### config.mk
export PLATFORM = ihp-sg13g2
export DESIGN_NAME = mc14500_seq
export DESIGN_NICKNAME = d
export VERILOG_FILES = /design/src/rtl/mc14500_seq.sv
export SDC_FILE = /design/constraint.sdc
export NUM_CORES = 1
export LEC_CHECK = 0
export BUFFER_PORTS_ARGS = -buffer_cell sg13g2_buf_2
export CAP_MARGIN = 5
export CORE_ASPECT_RATIO = 1.1
export CORE_UTILIZATION = 56
export CTS_CLUSTER_SIZE = 8
export DETAILED_ROUTE_END_ITERATION = 8
export MAX_ROUTING_LAYER = Metal4
export PLACE_DENSITY = 0.79
export SLEW_MARGIN = 25
export SYNTH_ARGS = -nofsm -noshare
export SYNTH_HDL_FRONTEND = slang
export SYNTH_SLANG_ARGS = --single-unit
### constraint.sdc
create_clock -name x2 -period 1.18 [get_ports x2]
set_clock_uncertainty 0.1 [all_clocks]
set_input_delay 0.059 -clock x2 [delete_from_list [all_inputs] [get_ports x2]]
set_output_delay 0.059 -clock x2 [all_outputs]
set_load 0.005 [all_outputs]
### src/rtl/mc14500_seq.sv
`default_nettype none
// ============================================================================
// Module   : mc14500_seq
// Purpose  : Program sequencer for an MC14500 ICU. It fetches 4-bit opcodes
//            and AW-bit operands from an asynchronous program ROM and keeps a
//            return stack for JMP/RTN. It also provides a halt/resume
//            mechanism driven by the ICU's FLAG_F strobe.
// Ports    : x2        - clock shared with the ICU (all updates on posedge)
//            rst_n     - asynchronous active-low reset
//            rom_addr  - program memory address (= PC)
//            rom_data  - program word {opcode[3:0], operand[AW-1:0]}
//            i         - opcode presented to the ICU (= IR)
//            io_addr   - operand of current instruction (= OPR)
//            jmp/rtn/flag_f - decoded ICU strobes for the current instruction
//            run       - resume request while halted
//            halted    - sequencer halted
//            stk_ovf/stk_unf - sticky return-stack overflow / underflow
//            sp        - number of valid return-stack entries
// Revision : 1.0 - initial release
// ============================================================================
module mc14500_seq #(
    parameter int AW    = 8,
    parameter int DEPTH = 4
) (
    input  logic                       x2,
    input  logic                       rst_n,
    output logic [AW-1:0]              rom_addr,
    input  logic [AW+3:0]              rom_data,
    output logic [3:0]                 i,
    output logic [AW-1:0]              io_addr,
    input  logic                       jmp,
    input  logic                       rtn,
    input  logic                       flag_f,
    input  logic                       run,
    output logic                       halted,
    output logic                       stk_ovf,
    output logic                       stk_unf,
    output logic [$clog2(DEPTH+1)-1:0] sp
);

    localparam int              SPW     = $clog2(DEPTH + 1);
    localparam int              IW      = (DEPTH > 1) ? $clog2(DEPTH) : 1;
    localparam logic [SPW-1:0]  SP_FULL = SPW'(DEPTH);
    localparam logic [3:0]      NOPO    = 4'h0;

    typedef enum logic [0:0] {
        ST_RUN  = 1'b0,
        ST_HALT = 1'b1
    } state_t;

    state_t          state_q, state_d;
    logic [AW-1:0]   pc_q, pc_d;
    logic [3:0]      ir_q, ir_d;
    logic [AW-1:0]   opr_q, opr_d;
    logic [SPW-1:0]  sp_q, sp_d;
    logic            ovf_q, ovf_d;
    logic            unf_q, unf_d;

    logic [AW-1:0]   stack [DEPTH];
    logic            push;
    logic [SPW-1:0]  sp_m1;
    logic [IW-1:0]   push_idx;
    logic [IW-1:0]   top_idx;

    assign sp_m1    = sp_q - 1'b1;
    assign push_idx = sp_q[IW-1:0];
    assign top_idx  = sp_m1[IW-1:0];

    // Next-state logic. Any redirect (JMP, RTN, halt entry) and every cycle
    // spent halted loads a NOPO bubble. This ensures that the ICU never executes
    // the word that sat behind the redirecting instruction.
    always_comb begin
        state_d = state_q;
        pc_d    = pc_q;
        ir_d    = NOPO;
        opr_d   = '0;
        sp_d    = sp_q;
        ovf_d   = ovf_q;
        unf_d   = unf_q;
        push    = 1'b0;

        case (state_q)
            ST_HALT: begin
                // Strobes are ignored here. RUN only clears the halt; the
                // fetch at PC happens on the following edge.
                if (run) begin
                    state_d = ST_RUN;
                end
            end
            default: begin
                if (jmp) begin
                    // pc_q already points past the JMP word, so it is the
                    // return address.
                    if (sp_q < SP_FULL) begin
                        push = 1'b1;
                        sp_d = sp_q + 1'b1;
                    end else begin
                        ovf_d = 1'b1;
                    end
                    pc_d = opr_q;
                end else if (rtn) begin
                    if (sp_q != '0) begin
                        pc_d = stack[top_idx];
                        sp_d = sp_m1;
                    end else begin
                        pc_d  = '0;
                        unf_d = 1'b1;
                    end
                end else if (flag_f) begin
                    state_d = ST_HALT;
                end else begin
                    ir_d  = rom_data[AW+3:AW];
                    opr_d = rom_data[AW-1:0];
                    pc_d  = pc_q + 1'b1;
                end
            end
        endcase
    end

    always_ff @(posedge x2 or negedge rst_n) begin
        if (!rst_n) begin
            state_q <= ST_RUN;
            pc_q    <= '0;
            ir_q    <= NOPO;
            opr_q   <= '0;
            sp_q    <= '0;
            ovf_q   <= 1'b0;
            unf_q   <= 1'b0;
        end else begin
            state_q <= state_d;
            pc_q    <= pc_d;
            ir_q    <= ir_d;
            opr_q   <= opr_d;
            sp_q    <= sp_d;
            ovf_q   <= ovf_d;
            unf_q   <= unf_d;
        end
    end

    // Stack contents need no reset because SP marks which entries are valid.
    // The write is gated by rst_n so that a JMP strobe that is still high
    // while reset is held cannot leave a stale push behind.
    always_ff @(posedge x2) begin
        if (push && rst_n) begin
            stack[push_idx] <= pc_q;
        end
    end

    assign rom_addr = pc_q;
    assign i        = ir_q;
    assign io_addr  = opr_q;
    assign sp       = sp_q;
    assign halted   = (state_q == ST_HALT);
    assign stk_ovf  = ovf_q;
    assign stk_unf  = unf_q;

endmodule
`default_nettype wire

# Word-level counts from Yosys, hierarchy flattened

Memories as Yosys holds them, arrays and structs flattened.
Cells that the tools add are included.

Register bits: 26
Memory bits (writable): 32
Bits of input ports: 18
Memories: 1

Memories:

| name  | depth | bits a word | rd ports | clocked after Yosys merged registers in | write ports | line | RTL |
|---|---|---|---|---|---|---|---|
| stack | 4     | 8           | 1        | 0                                       | 1           | 59   | `logic [AW-1:0] stack [DEPTH];` |

Add/subtract/negate cells: 3
Magnitude comparators: 1
Equality and inequality tests: 2
Mux-type cells: 26
Bitwise gates (word level): 4
Reduce and logical (&&, ||, !) cells: 8

Operators with widths:

| operator                                         | number |
|---|---|
| two-way mux 8 bit                                | 8 |
| two-way mux 4 bit                                | 4 |
| two-way mux 3 bit                                | 4 |
| two-way mux 1 bit                                | 10 |
| adder 8 x 1 -> 8 bit, second input constant      | 1 |
| AND reduction 4 bit                              | 2 |
| inverter 1 bit                                   | 4 |
| nonzero test 2 bit                               | 2 |
| adder 3 x 1 -> 3 bit, second input constant      | 1 |
| < comparator 3 bit, second input constant        | 1 |
| != test 3 bit, second input constant             | 1 |
| AND reduction 3 bit                              | 1 |
| nonzero test 3 bit                               | 1 |
| subtractor 3 x 1 -> 3 bit, second input constant | 1 |
| != test 2 x 1 -> 1 bit, second input constant    | 1 |
| AND reduction 2 bit                              | 1 |
| logical AND 1 bit                                | 1 |

# Depth between registers and ports, before layout

Gate-level depths: netlist of the first run.

Word-level depth: 7
Gate-level depth with buffers: 6
Mapped depth without buffers: 4

# Worst setup path before layout of the first run

Ideal clock, no wire load.

Path type: register to register
Start: reg pc_q[1] (netlist: rom_addr[1])
End: reg pc_q[6] (netlist: rom_addr[6])
Setup time: 0.138 ns
Arrival time: 0.806 ns
Path slack: 0.136 ns
Cell stages (with the launch flop): 6
Clock period less this slack: 1.044 ns
Cell sequence: dfrbpq_1 > buf_4 > and4_1 > nand3_1 > xor2_1 > a221oi_1

Word-level cells in the longest chain between the ends: 4

RTL lines:

| element                  | line | RTL |
|---|---|---|
| start: declaration       | 52   | `logic [AW-1:0] pc_q, pc_d;` |
| start signal: assignment | 131  | `pc_q <= pc_d;` |
| adder 8 x 1 -> 8 bit     | 114  | `pc_d = pc_q + 1'b1;` |
| two-way mux 8 bit        | 109  | `end else if (flag_f) begin` |
| two-way mux 8 bit        | 101  | `end else if (rtn) begin` |
| two-way mux 8 bit        | 91   | `if (jmp) begin` |

No other way between the ends. The select of a mux whose other input is x is not followed.
A chain may end at the register's enable or synchronous reset.

# Final worst setup path of the first run

Start: reg state_q (netlist: halted)
End: reg opr_q[6] (netlist: io_addr[6])

Word-level cells in the longest chain between the ends: 1

RTL lines:

| element                  | line | RTL |
|---|---|---|
| start: declaration       | 51   | `state_t state_q, state_d;` |
| start signal: assignment | 130  | `state_q <= state_d;` |
| two-way mux 8 bit        | 82   | `case (state_q)` |
| net opr_d[6]             | 54   | `logic [AW-1:0] opr_q, opr_d;` |
| end signal: assignment   | 133  | `opr_q <= opr_d;` |
| end: declaration         | 54   |  |

The timed path passes the listed nets, and every way through them passes these cells.

==> flow_summary.ini, run 1 <==
[run_status]
run_status = complete, but fails checks
violations = max-fanout violations

[place]
numPortBuffers = 43
post-place-ws_ns = 0.0597
gp_congestion = 0.646
dp_cells = 335
dp_hpwl_um = 7500

[critical_path]
arrival_ns = 1.28
critPathBufInv = 1
slowest_stage = dlygate4sd3_1
crit_path_start = halted
slowest_delay_ns = 0.37
r2r-start = halted
critPathKind = reg -> reg
critical_path_peak_fanout = 5
crit_required_ns = 1.29
crit_path_start_kind = register
worstSetupEndpointType = register
worst_path_dominant_cell_family = simple AND/OR/NAND/NOR gates
crit_chain = nor4_2 -> and2_1 -> dlygate4sd3_1

[synthesis]
yosys.area.top_type_share_pct = 56.7
avgSynthCellArea_um2 = 21.4
yosys_warnings = 1
netlist_area_um2 = 5020
ys_types = 33
synth-compound-area-share_pct = 6.76
ys_seq_elements = 58
synth_top_cell_by_area = dfrbpq_1
ys_seq_area_share_pct = 56.7
synth-simple-area-share_pct = 14.7
synth-main-ff-cell = dfrbpq_1
synthMuxAreaShare_pct = 17.3
synth_xor_xnor_area_share_pct = 0.579
synth_area_leaders = dfrbpq_1 (57%), mux2_1 (12%), mux4_1 (5.3%), and2_1 (3.4%), o21ai_1 (3.1%)
synth_comb_area_leader = multiplexers
synthCells = 234

[routing]
routed_wl_um = 10500
vias = 2273
drt-initial-drc-count = 288
avgRoutedWirePerCell_um = 27.7
antenna_left = 0
drc = 0
viasPerCell = 6.03
dr.pass1.iters = 4

[finish]
nets = 391
stdcell_count = 377
postLayoutCoreUtil_pct = 77.2
num-fill-cells = 343
regArea_um2 = 2840
drive_above_1_share_pct = 21.0
multi_input_area_um2 = 1970
n_antenna_cell = 0
synthToLayoutAreaGrowth_pct = 30.5

[clock_tree]
cts-root-buf = buf_4
cts_tree = built
clock_latency_ns = 0.33
cts_made_buffers = 17
cts_buffer_depth = 2
cts_sinks = 58
clk_pin_slew_ns = 0.03
cts_max_level = 4

[grt]
first_global_vias = 2338
grtUsageTotal_pct = 12.6
grt_max_degree = 17
grt.overflow.total = 0
antenna_found_initial = 0
grt_pass1_wl_um = 16300

[timing]
setup_slack_ns = 0.0100
hold_viol = 0
period_share_pct = 99.2
max_slew_margin_pct = 89.7
slew_violations = 0
tightest_slew_ns = 0.259
period_minus_slack_ns = 1.17
setup_viol = 0
fmax_ghz = 0.855
drv_fanout = 1

[flow_run]
maxCapViolCount = 0

[floorplan]
coreArea_um2 = 8480
die_y_um = 134
fp-row-count = 25
start_util_pct = 59.1
dieArea_um2 = 16800
ioPinCount = 44
tapCellCount = 0
die_w_um = 125

[pwr]
leakage_uw = 0.173
vdd_ir_drop_max_mv = 6.58
power.density_nw_per_um2 = 1040

[hold_path]
min_from = jmp
hold_path_class = in -> reg
synthesized netlist by cell type, types with 3 or more instances:
master and number:
nor3_1 6, a221oi_1 3, and2_1 19, mux2_1 33
nand2_1 7, buf_1 6, nor2b_1 9, a21oi_1 5
a22oi_1 4, nor2_1 5, nand3_1 10, buf_2 6
o21ai_1 17, dfrbpq_1 58, a21o_1 3, nand4_1 6
mux4_1 7, buf_4 3, nand2b_1 8, inv_1 6
worst reg2reg max path, stage delays in order (launching register included):
cell,delay (ns)
dfrbpq_1,0.19
nor4_2,0.24
and2_1,0.15
dlygate4sd3_1,0.37
kinds of logic (layout without fill, tap and decap cells):
| kind of cell | Yosys count | in the layout |
|---|---|---|
| AND/OR/NAND/NOR | 78 | 78 |
| flip-flops | 58 | 58 |
| other | 1 | 32 |
| AO/OA/AOI/OAI | 33 | 33 |
| multiplexers | 40 | 40 |
| XOR/XNOR | 2 | 2 |
| buffers and inverters | 22 | 134 |
layout make-up:
| cell class | instances | area share (%) |
|---|---|---|
| multi-input cells | 153 | 30.1 |
| flip-flops and latches | 58 | 43.4 |
| clock inverters | 6 | 0.499 |
| inverters | 6 | 0.527 |
| clock buffers | 17 | 5.99 |
| repair buffers | 105 | 15.9 |
| tie cells | 32 | 3.55 |
sequential cells by signal (all words and copies together), names as in the netlist:
signal    flops
sp            3
io_addr       8
stk_ovf       1
i             4
halted        1
stack        32
rom_addr      8
stk_unf       1
power by group:
group / internal (µW) / switching (µW)
Sequential: 3380 / 248
Clock: 1030 / 574
Combinational: 861 / 732
repair_timing:
action	4_1_cts	5_1_grt
endpoints found under the hold margin	19	0
setup endpoints to repair	0	8
setup buffers	0	2
hold buffers	17	0
gates resized for setup	0	3
cells in the final DEF (no fill, tap or decap), types with 6 or more instances in the layout:
master,count
and2_1,19
buf_1,33
buf_2,52
buf_8,17
dfrbpq_1,58
dlygate4sd3_1,17
inv_1,11
mux2_1,33
mux4_1,7
nand2_1,7
nand2b_1,8
nand3_1,10
nand4_1,6
nor2b_1,9
nor3_1,6
o21ai_1,17
tiehi,32
stage by stage:
stage / setup TNS, ns / instance area [µm²] / power, µW / hold slack [ns]
floorplan: 0 / 5240 / 4590 / 0.0386
global placement: 0 / 5820 / 5110 / 0.108
detailed placement: 0 / 5820 / 5180 / 0.109
CTS: 0 / 6520 / 6820 / 0.00646
global route: -0.0205 / 6540 / 7110 / 0.00852
finish: 0 / 6540 / 6820 / 0.0215
path summary, 6_finish.rpt:
kind | slack, ns | end | depth (start not counted)
hold reg to reg | 0.19 | stk_ovf | 1
setup / recovery | 0.01 | io_addr[6] | 3
setup reg to reg | 0.01 | io_addr[6] | 3
min in group asynchronous | 0.24 | io_addr[5] | 2
max in group asynchronous | 0.15 | stk_unf | 4
hold / removal | 0.02 | sp[0] | 5
routing by layer:
layer	track usage (%)	wire, µm
Metal5	-	0
Metal4	0.431	631
Metal3	13.3	4410
Metal2	24.0	5410
Note: power is estimated with default switching activity, not from simulation.
==> run 2, diff against run 1 <==
--- a/config.mk
+++ b/config.mk
@@ -5,12 +5,13 @@
 export SDC_FILE = /design/constraint.sdc
 export NUM_CORES = 1
 export LEC_CHECK = 0
-export BUFFER_PORTS_ARGS = -buffer_cell sg13g2_buf_2
+export BUFFER_PORTS_ARGS = -buffer_cell sg13g2_buf_1
 export CAP_MARGIN = 5
 export CORE_ASPECT_RATIO = 1.1
 export CORE_UTILIZATION = 56
 export CTS_CLUSTER_SIZE = 8
 export DETAILED_ROUTE_END_ITERATION = 8
+export HOLD_SLACK_MARGIN = 0.06
 export MAX_ROUTING_LAYER = Metal4
 export PLACE_DENSITY = 0.79
 export SLEW_MARGIN = 25
==> run 2 against run 1 <==
  * The run still ends with max-fanout violations unresolved
  * Core utilization is 0.47 points lower
  * Critical path depth increased by 2
  * First-iteration DRC count shrank 22%
  * Setup slack gained 0.017 ns
  * Final cell count up 0.53%
  * Wire length decreased by 6.5%
  * Power down 1.3%
  * Hold slack better by 0.020 ns
  * Sequential share of layout area grew 0.27 points
  * Largest power group unchanged
  * Flip-flop and latch count is the same
==> flow_summary.ini, run 2 (synthesis results as in run 1) <==
[finish]
nets = 393
largest_register_ffs = 32
synthToLayoutAreaGrowth_pct = 29.7
max_flop_register = stack
postLayoutCoreUtil_pct = 76.7
stdcell_count = 379
layout_commonest_cell = buf_1
most-common-layout-cells = buf_1 (77), dfrbpq_1 (58), mux2_1 (33)
num-fill-cells = 336
n_antenna_cell = 0
drive_above_1_share_pct = 8.97

[hold_path]
hold_path_class = in -> reg

[floorplan]
tapCellCount = 0
fp-row-count = 25
die_y_um = 134
coreArea_um2 = 8480
start_util_pct = 59.1
die_w_um = 125
dieArea_um2 = 16800
ioPinCount = 44

[routing]
drt-initial-drc-count = 226
routed_wl_um = 9770
dr.pass1.iters = 4
drc = 0
antenna_left = 0
vias = 2165
viasPerCell = 5.71
avgRoutedWirePerCell_um = 25.8

[place]
post-place-ws_ns = 0.0334
numPortBuffers = 43
gp_congestion = 0.658
dp_cells = 336
dp_hpwl_um = 7100

[timing]
hold_viol = 0
period_minus_slack_ns = 1.15
slew_violations = 0
finalSetupTns_ns = 0
setup_viol = 0
period_share_pct = 97.7
fmax_ghz = 0.867
drv_fanout = 1
setup_slack_ns = 0.0270
max_slew_margin_pct = 90.9
tightest_slew_ns = 0.228

[pwr]
totalPowerFinal_uw = 6740
power.density_nw_per_um2 = 1040
leakage_uw = 0.174
vdd_ir_drop_max_mv = 7.34

[clock_tree]
cts_max_level = 4
clock_latency_ns = 0.32
cts_made_buffers = 17
clk_pin_slew_ns = 0.03
cts_hold_buf = 18
cts_buffer_depth = 2
cts_sinks = 58
cts_tree = built
cts-root-buf = buf_4

[run_status]
violations = max-fanout violations
run_status = complete, but fails checks

[grt]
grt_pass1_wl_um = 15800
grt.overflow.total = 0
grt_max_degree = 17
antenna_found_initial = 0
first_global_vias = 2346
grtUsageTotal_pct = 12.2

[critical_path]
worstSetupEndpointType = register
arrival_ns = 1.26
crit_path_start_kind = register
critPathKind = reg -> reg
critical_path_peak_fanout = 4
crit_required_ns = 1.29

[flow_run]
maxCapViolCount = 0
-- run 2: cell count changes in the layout (fill, tap and decap cells not counted) --
cell,delta
buf_2,-45
buf_1,+44
and4_1,+1
and4_2,-1
buf_4,+1
buf_8,+1
dlygate4sd2_1,+1
inv_1,+1
inv_2,-1
-- run 2: worst paths after layout --
| check | start | endpoint | slack (ns) | cells after the start |
|---|---|---|---|---|
| worst max-delay path | sp[2] | stack[2][0] | 0.03 | 5 |
| worst min-delay path | jmp | rom_addr[4] | 0.04 | 4 |
| worst max register to register | sp[2] | stack[2][0] | 0.03 | 5 |
| worst min register to register | stk_ovf | stk_ovf | 0.18 | 1 |
| max in group asynchronous | rst_n | io_addr[3] | 0.12 | 5 |
| min in group asynchronous | rst_n | io_addr[5] | 0.32 | 3 |
-- run 2: critical path: stages, from the launching register on --
cell and delay [ns]:
dfrbpq_1 0.19, nand2b_2 0.16, nor2_1 0.14, nand3_1 0.14, buf_1 0.16, mux2_1 0.16
-- run 2: cell type report --
| class | instances | area, µm² | share of cell area [%] |
|---|---|---|---|
| sequential | 58 | 2840 | 43.7 |
| multi-input combinational | 153 | 1970 | 30.3 |
| timing repair buffer | 107 | 1010 | 15.5 |
| clock buffer | 17 | 392 | 6.03 |
| tie | 32 | 232 | 3.57 |
| clock inverter | 6 | 32.7 | 0.502 |
| inverter | 6 | 32.7 | 0.502 |
-- run 2: power by group --
group / internal (µW) / switching (µW)
sequential: 3380 / 246
combinational: 831 / 685
clock: 1030 / 564
-- run 2: repair_timing --
item	in CTS	in global routing
endpoints found under the setup margin	0	22
hold endpoints to repair	21	2
setup buffers	0	2
gates resized for setup	0	4
-- run 2: routing by layer --
layer   global-route usage (%)  wire [µm]  up-vias
Metal1                       -          -     1142
Metal5                       -          0        -
Metal3                    13.1       4250       56
Metal4                   0.489        387        0
Metal2                    22.8       5140      967
-- run 2: per-stage QoR --
stage	hold slack (ns)	cell area [µm²]
4_1_cts	0.0134	6480
2_1_floorplan	0.0386	5240
5_1_grt	0.0381	6500
3_3_place_gp	0.103	5760
3_5_place_dp	0.105	5760
6_report	0.0413	6500
==> run 3, diff against run 2 <==
--- a/config.mk
+++ b/config.mk
@@ -8,12 +8,12 @@
 export BUFFER_PORTS_ARGS = -buffer_cell sg13g2_buf_1
 export CAP_MARGIN = 5
 export CORE_ASPECT_RATIO = 1.1
-export CORE_UTILIZATION = 56
+export CORE_UTILIZATION = 51
 export CTS_CLUSTER_SIZE = 8
 export DETAILED_ROUTE_END_ITERATION = 8
 export HOLD_SLACK_MARGIN = 0.06
 export MAX_ROUTING_LAYER = Metal4
-export PLACE_DENSITY = 0.79
+export PLACE_DENSITY = 0.75
 export SLEW_MARGIN = 25
 export SYNTH_ARGS = -nofsm -noshare
 export SYNTH_HDL_FRONTEND = slang
==> constraint.sdc (replaced) <==
create_clock -name x2 -period 1.05 [get_ports x2]
set_clock_uncertainty 0.1 [all_clocks]
set_input_delay 0.0525 -clock x2 [delete_from_list [all_inputs] [get_ports x2]]
set_output_delay 0.0525 -clock x2 [all_outputs]
set_load 0.005 [all_outputs]
==> run 3 against run 2 <==
  * The flow finishes with violations (max-fanout violations, negative setup slack)
  * Register-to-register slack worse by 0.06 ns
  * Sequential power is 12% higher
  * Setup slack worse by 0.059 ns
  * First-iteration DRC count is 6.2% higher
  * Largest cell class unchanged
  * Power is 17% higher
  * Wire length is 8.5% higher
  * Clock-buffer cell count stayed put
  * Maximum frequency is 6.5% higher
  * Combinational power is 29% higher
  * Highest routed layer unchanged
  * Core utilization is 6.7 points lower
  * Critical path depth stayed put
==> flow_summary.ini, run 3 (synthesis results as in run 1) <==
[clock_tree]
clk_pin_slew_ns = 0.03
cts_sinks = 58
cts_made_buffers = 17
cts_tree = built
cts-root-buf = buf_4
cts_max_level = 4
clock_latency_ns = 0.33
cts_buffer_depth = 2

[floorplan]
die_w_um = 130
dieArea_um2 = 18000
start_util_pct = 52.2
coreArea_um2 = 9600
die_y_um = 139
tapCellCount = 0
ioPinCount = 44
fp-row-count = 27

[finish]
largest_register_ffs = 32
num-fill-cells = 416
drive_above_1_share_pct = 17.4
max_flop_register = stack
nets = 399
most-common-layout-cells = buf_1 (67), dfrbpq_1 (53), mux2_1 (33)
postLayoutCoreUtil_pct = 70.0
layout_commonest_cell = buf_1
regArea_um2 = 2850
stdcell_area_um2 = 6720
n_antenna_cell = 0
synthToLayoutAreaGrowth_pct = 34.1
multi_input_area_um2 = 2000

[routing]
drc = 0
dr.pass1.iters = 4
antenna_left = 0
routed_wl_um = 10600
avgRoutedWirePerCell_um = 27.6
viasPerCell = 6.01
vias = 2315
drt-initial-drc-count = 240

[critical_path]
crit_path_start_kind = register
crit_required_ns = 1.16
slowest_delay_ns = 0.24
worst_path_dominant_cell_family = buffers and inverters
critical_path_peak_fanout = 8
arrival_ns = 1.19
worstSetupEndpointType = register
crit_path_frequent_cell = buf_8
critPathKind = reg -> reg
critPathBufInv = 3
crit_chain = buf_8 -> nor4_2 -> buf_2 -> buf_8 -> and2_1
slowest_stage = nor4_2
r2r-start = halted
crit_path_start = halted

[grt]
first_global_vias = 2329
antenna_found_initial = 0
grtUsageTotal_pct = 11.9
grt_max_degree = 17
grt_pass1_wl_um = 16700
grt.overflow.total = 0

[run_status]
violations = max-fanout violations, negative setup slack
run_status = complete, but fails checks

[timing]
period_minus_slack_ns = 1.08
slew_violations = 0
setup_viol = 10
rsz0062_at_grt = yes
hold_viol = 0
drv_fanout = 1
max_slew_margin_pct = 90.1
setup_slack_ns = -0.0323
tightest_slew_ns = 0.248
fmax_ghz = 0.924
period_share_pct = 103

[hold_path]
hold_path_class = in -> async

[flow_run]
maxCapViolCount = 0

[place]
gp_congestion = 0.576
numPortBuffers = 43
dpl_cell_area_um2 = 5840
dp_hpwl_um = 7270

[pwr]
vdd_ir_drop_max_mv = 11.0
totalPowerFinal_uw = 7860
power.density_nw_per_um2 = 1170
leakage_uw = 0.234
==> run 3: changes by cell type in the layout (fill, tap and decap cells not counted), moves of 3 or more <==
cell / delta
nor2_2: +3
dfrbpq_1: -5
buf_1: -10
buf_8: +7
nor2_1: -3
dfrbpq_2: +5
buf_2: +9
==> run 3: cell type report <==
class | count | share of cell area [%]
inverter | 6 | 0.513
clock inverter | 6 | 0.486
multi-input combinational | 153 | 29.8
timing repair buffer | 113 | 17.5
tie | 32 | 3.45
clock buffer | 17 | 5.83
sequential | 58 | 42.4
==> run 3: report_power, final <==
part,total [µW],internal [µW],switching (µW)
Combinational,1960,1100,865
Clock,1820,1160,659
Sequential,4070,3810,264
Total,7860,6070,1790
==> run 3: through the flow <==
step	cells	TNS, ns	setup slack (ns)	hold WS, ns
after floorplan	265	0	0.00569	0.0321
after global placement	339	-0.0121	-0.0118	0.0966
after detailed placement	339	-0.149	-0.0445	0.0995
after CTS	378	0	0.00966	0.0613
after global routing	385	-2.11	-0.116	0.0767
final	385	-0.101	-0.0323	0.0754
==> run 3: repair_timing <==
action / 4_1_cts / 5_1_grt
endpoints found under the setup margin: 14 / 61
resized for setup: 5 / 29
setup buffers: 0 / 7
pin swaps: 1 / 18
hold buffers: 16 / 0
hold endpoints to repair: 22 / 0
==> run 3: worst reg2reg max path, stage by stage, from the launching register on <==
cell,delay [ns]
dfrbpq_2,0.19
buf_8,0.08
nor4_2,0.24
buf_2,0.17
buf_8,0.09
and2_1,0.10
==> run 3: path summary, 6_finish.rpt <==
kind / end / slack, ns / cells after the start
setup reg to reg: i[1] / -0.03 / 5
hold / removal: rom_addr[3] / 0.08 / 3
max in group asynchronous: io_addr[1] / 0.44 / 3
min in group x2: rom_addr[7] / 0.13 / 5
setup / recovery: i[1] / -0.03 / 5
hold reg to reg: stk_ovf / 0.18 / 1
==> run 3: layer usage <==
layer / track usage (%) / up-vias / routed length, µm
Metal4: 0.177 / 0 / 473
Metal5: - / - / 0
Metal2: 23.6 / 1087 / 6170
Metal1: - / 1149 / -
Metal3: 11.9 / 79 / 3970
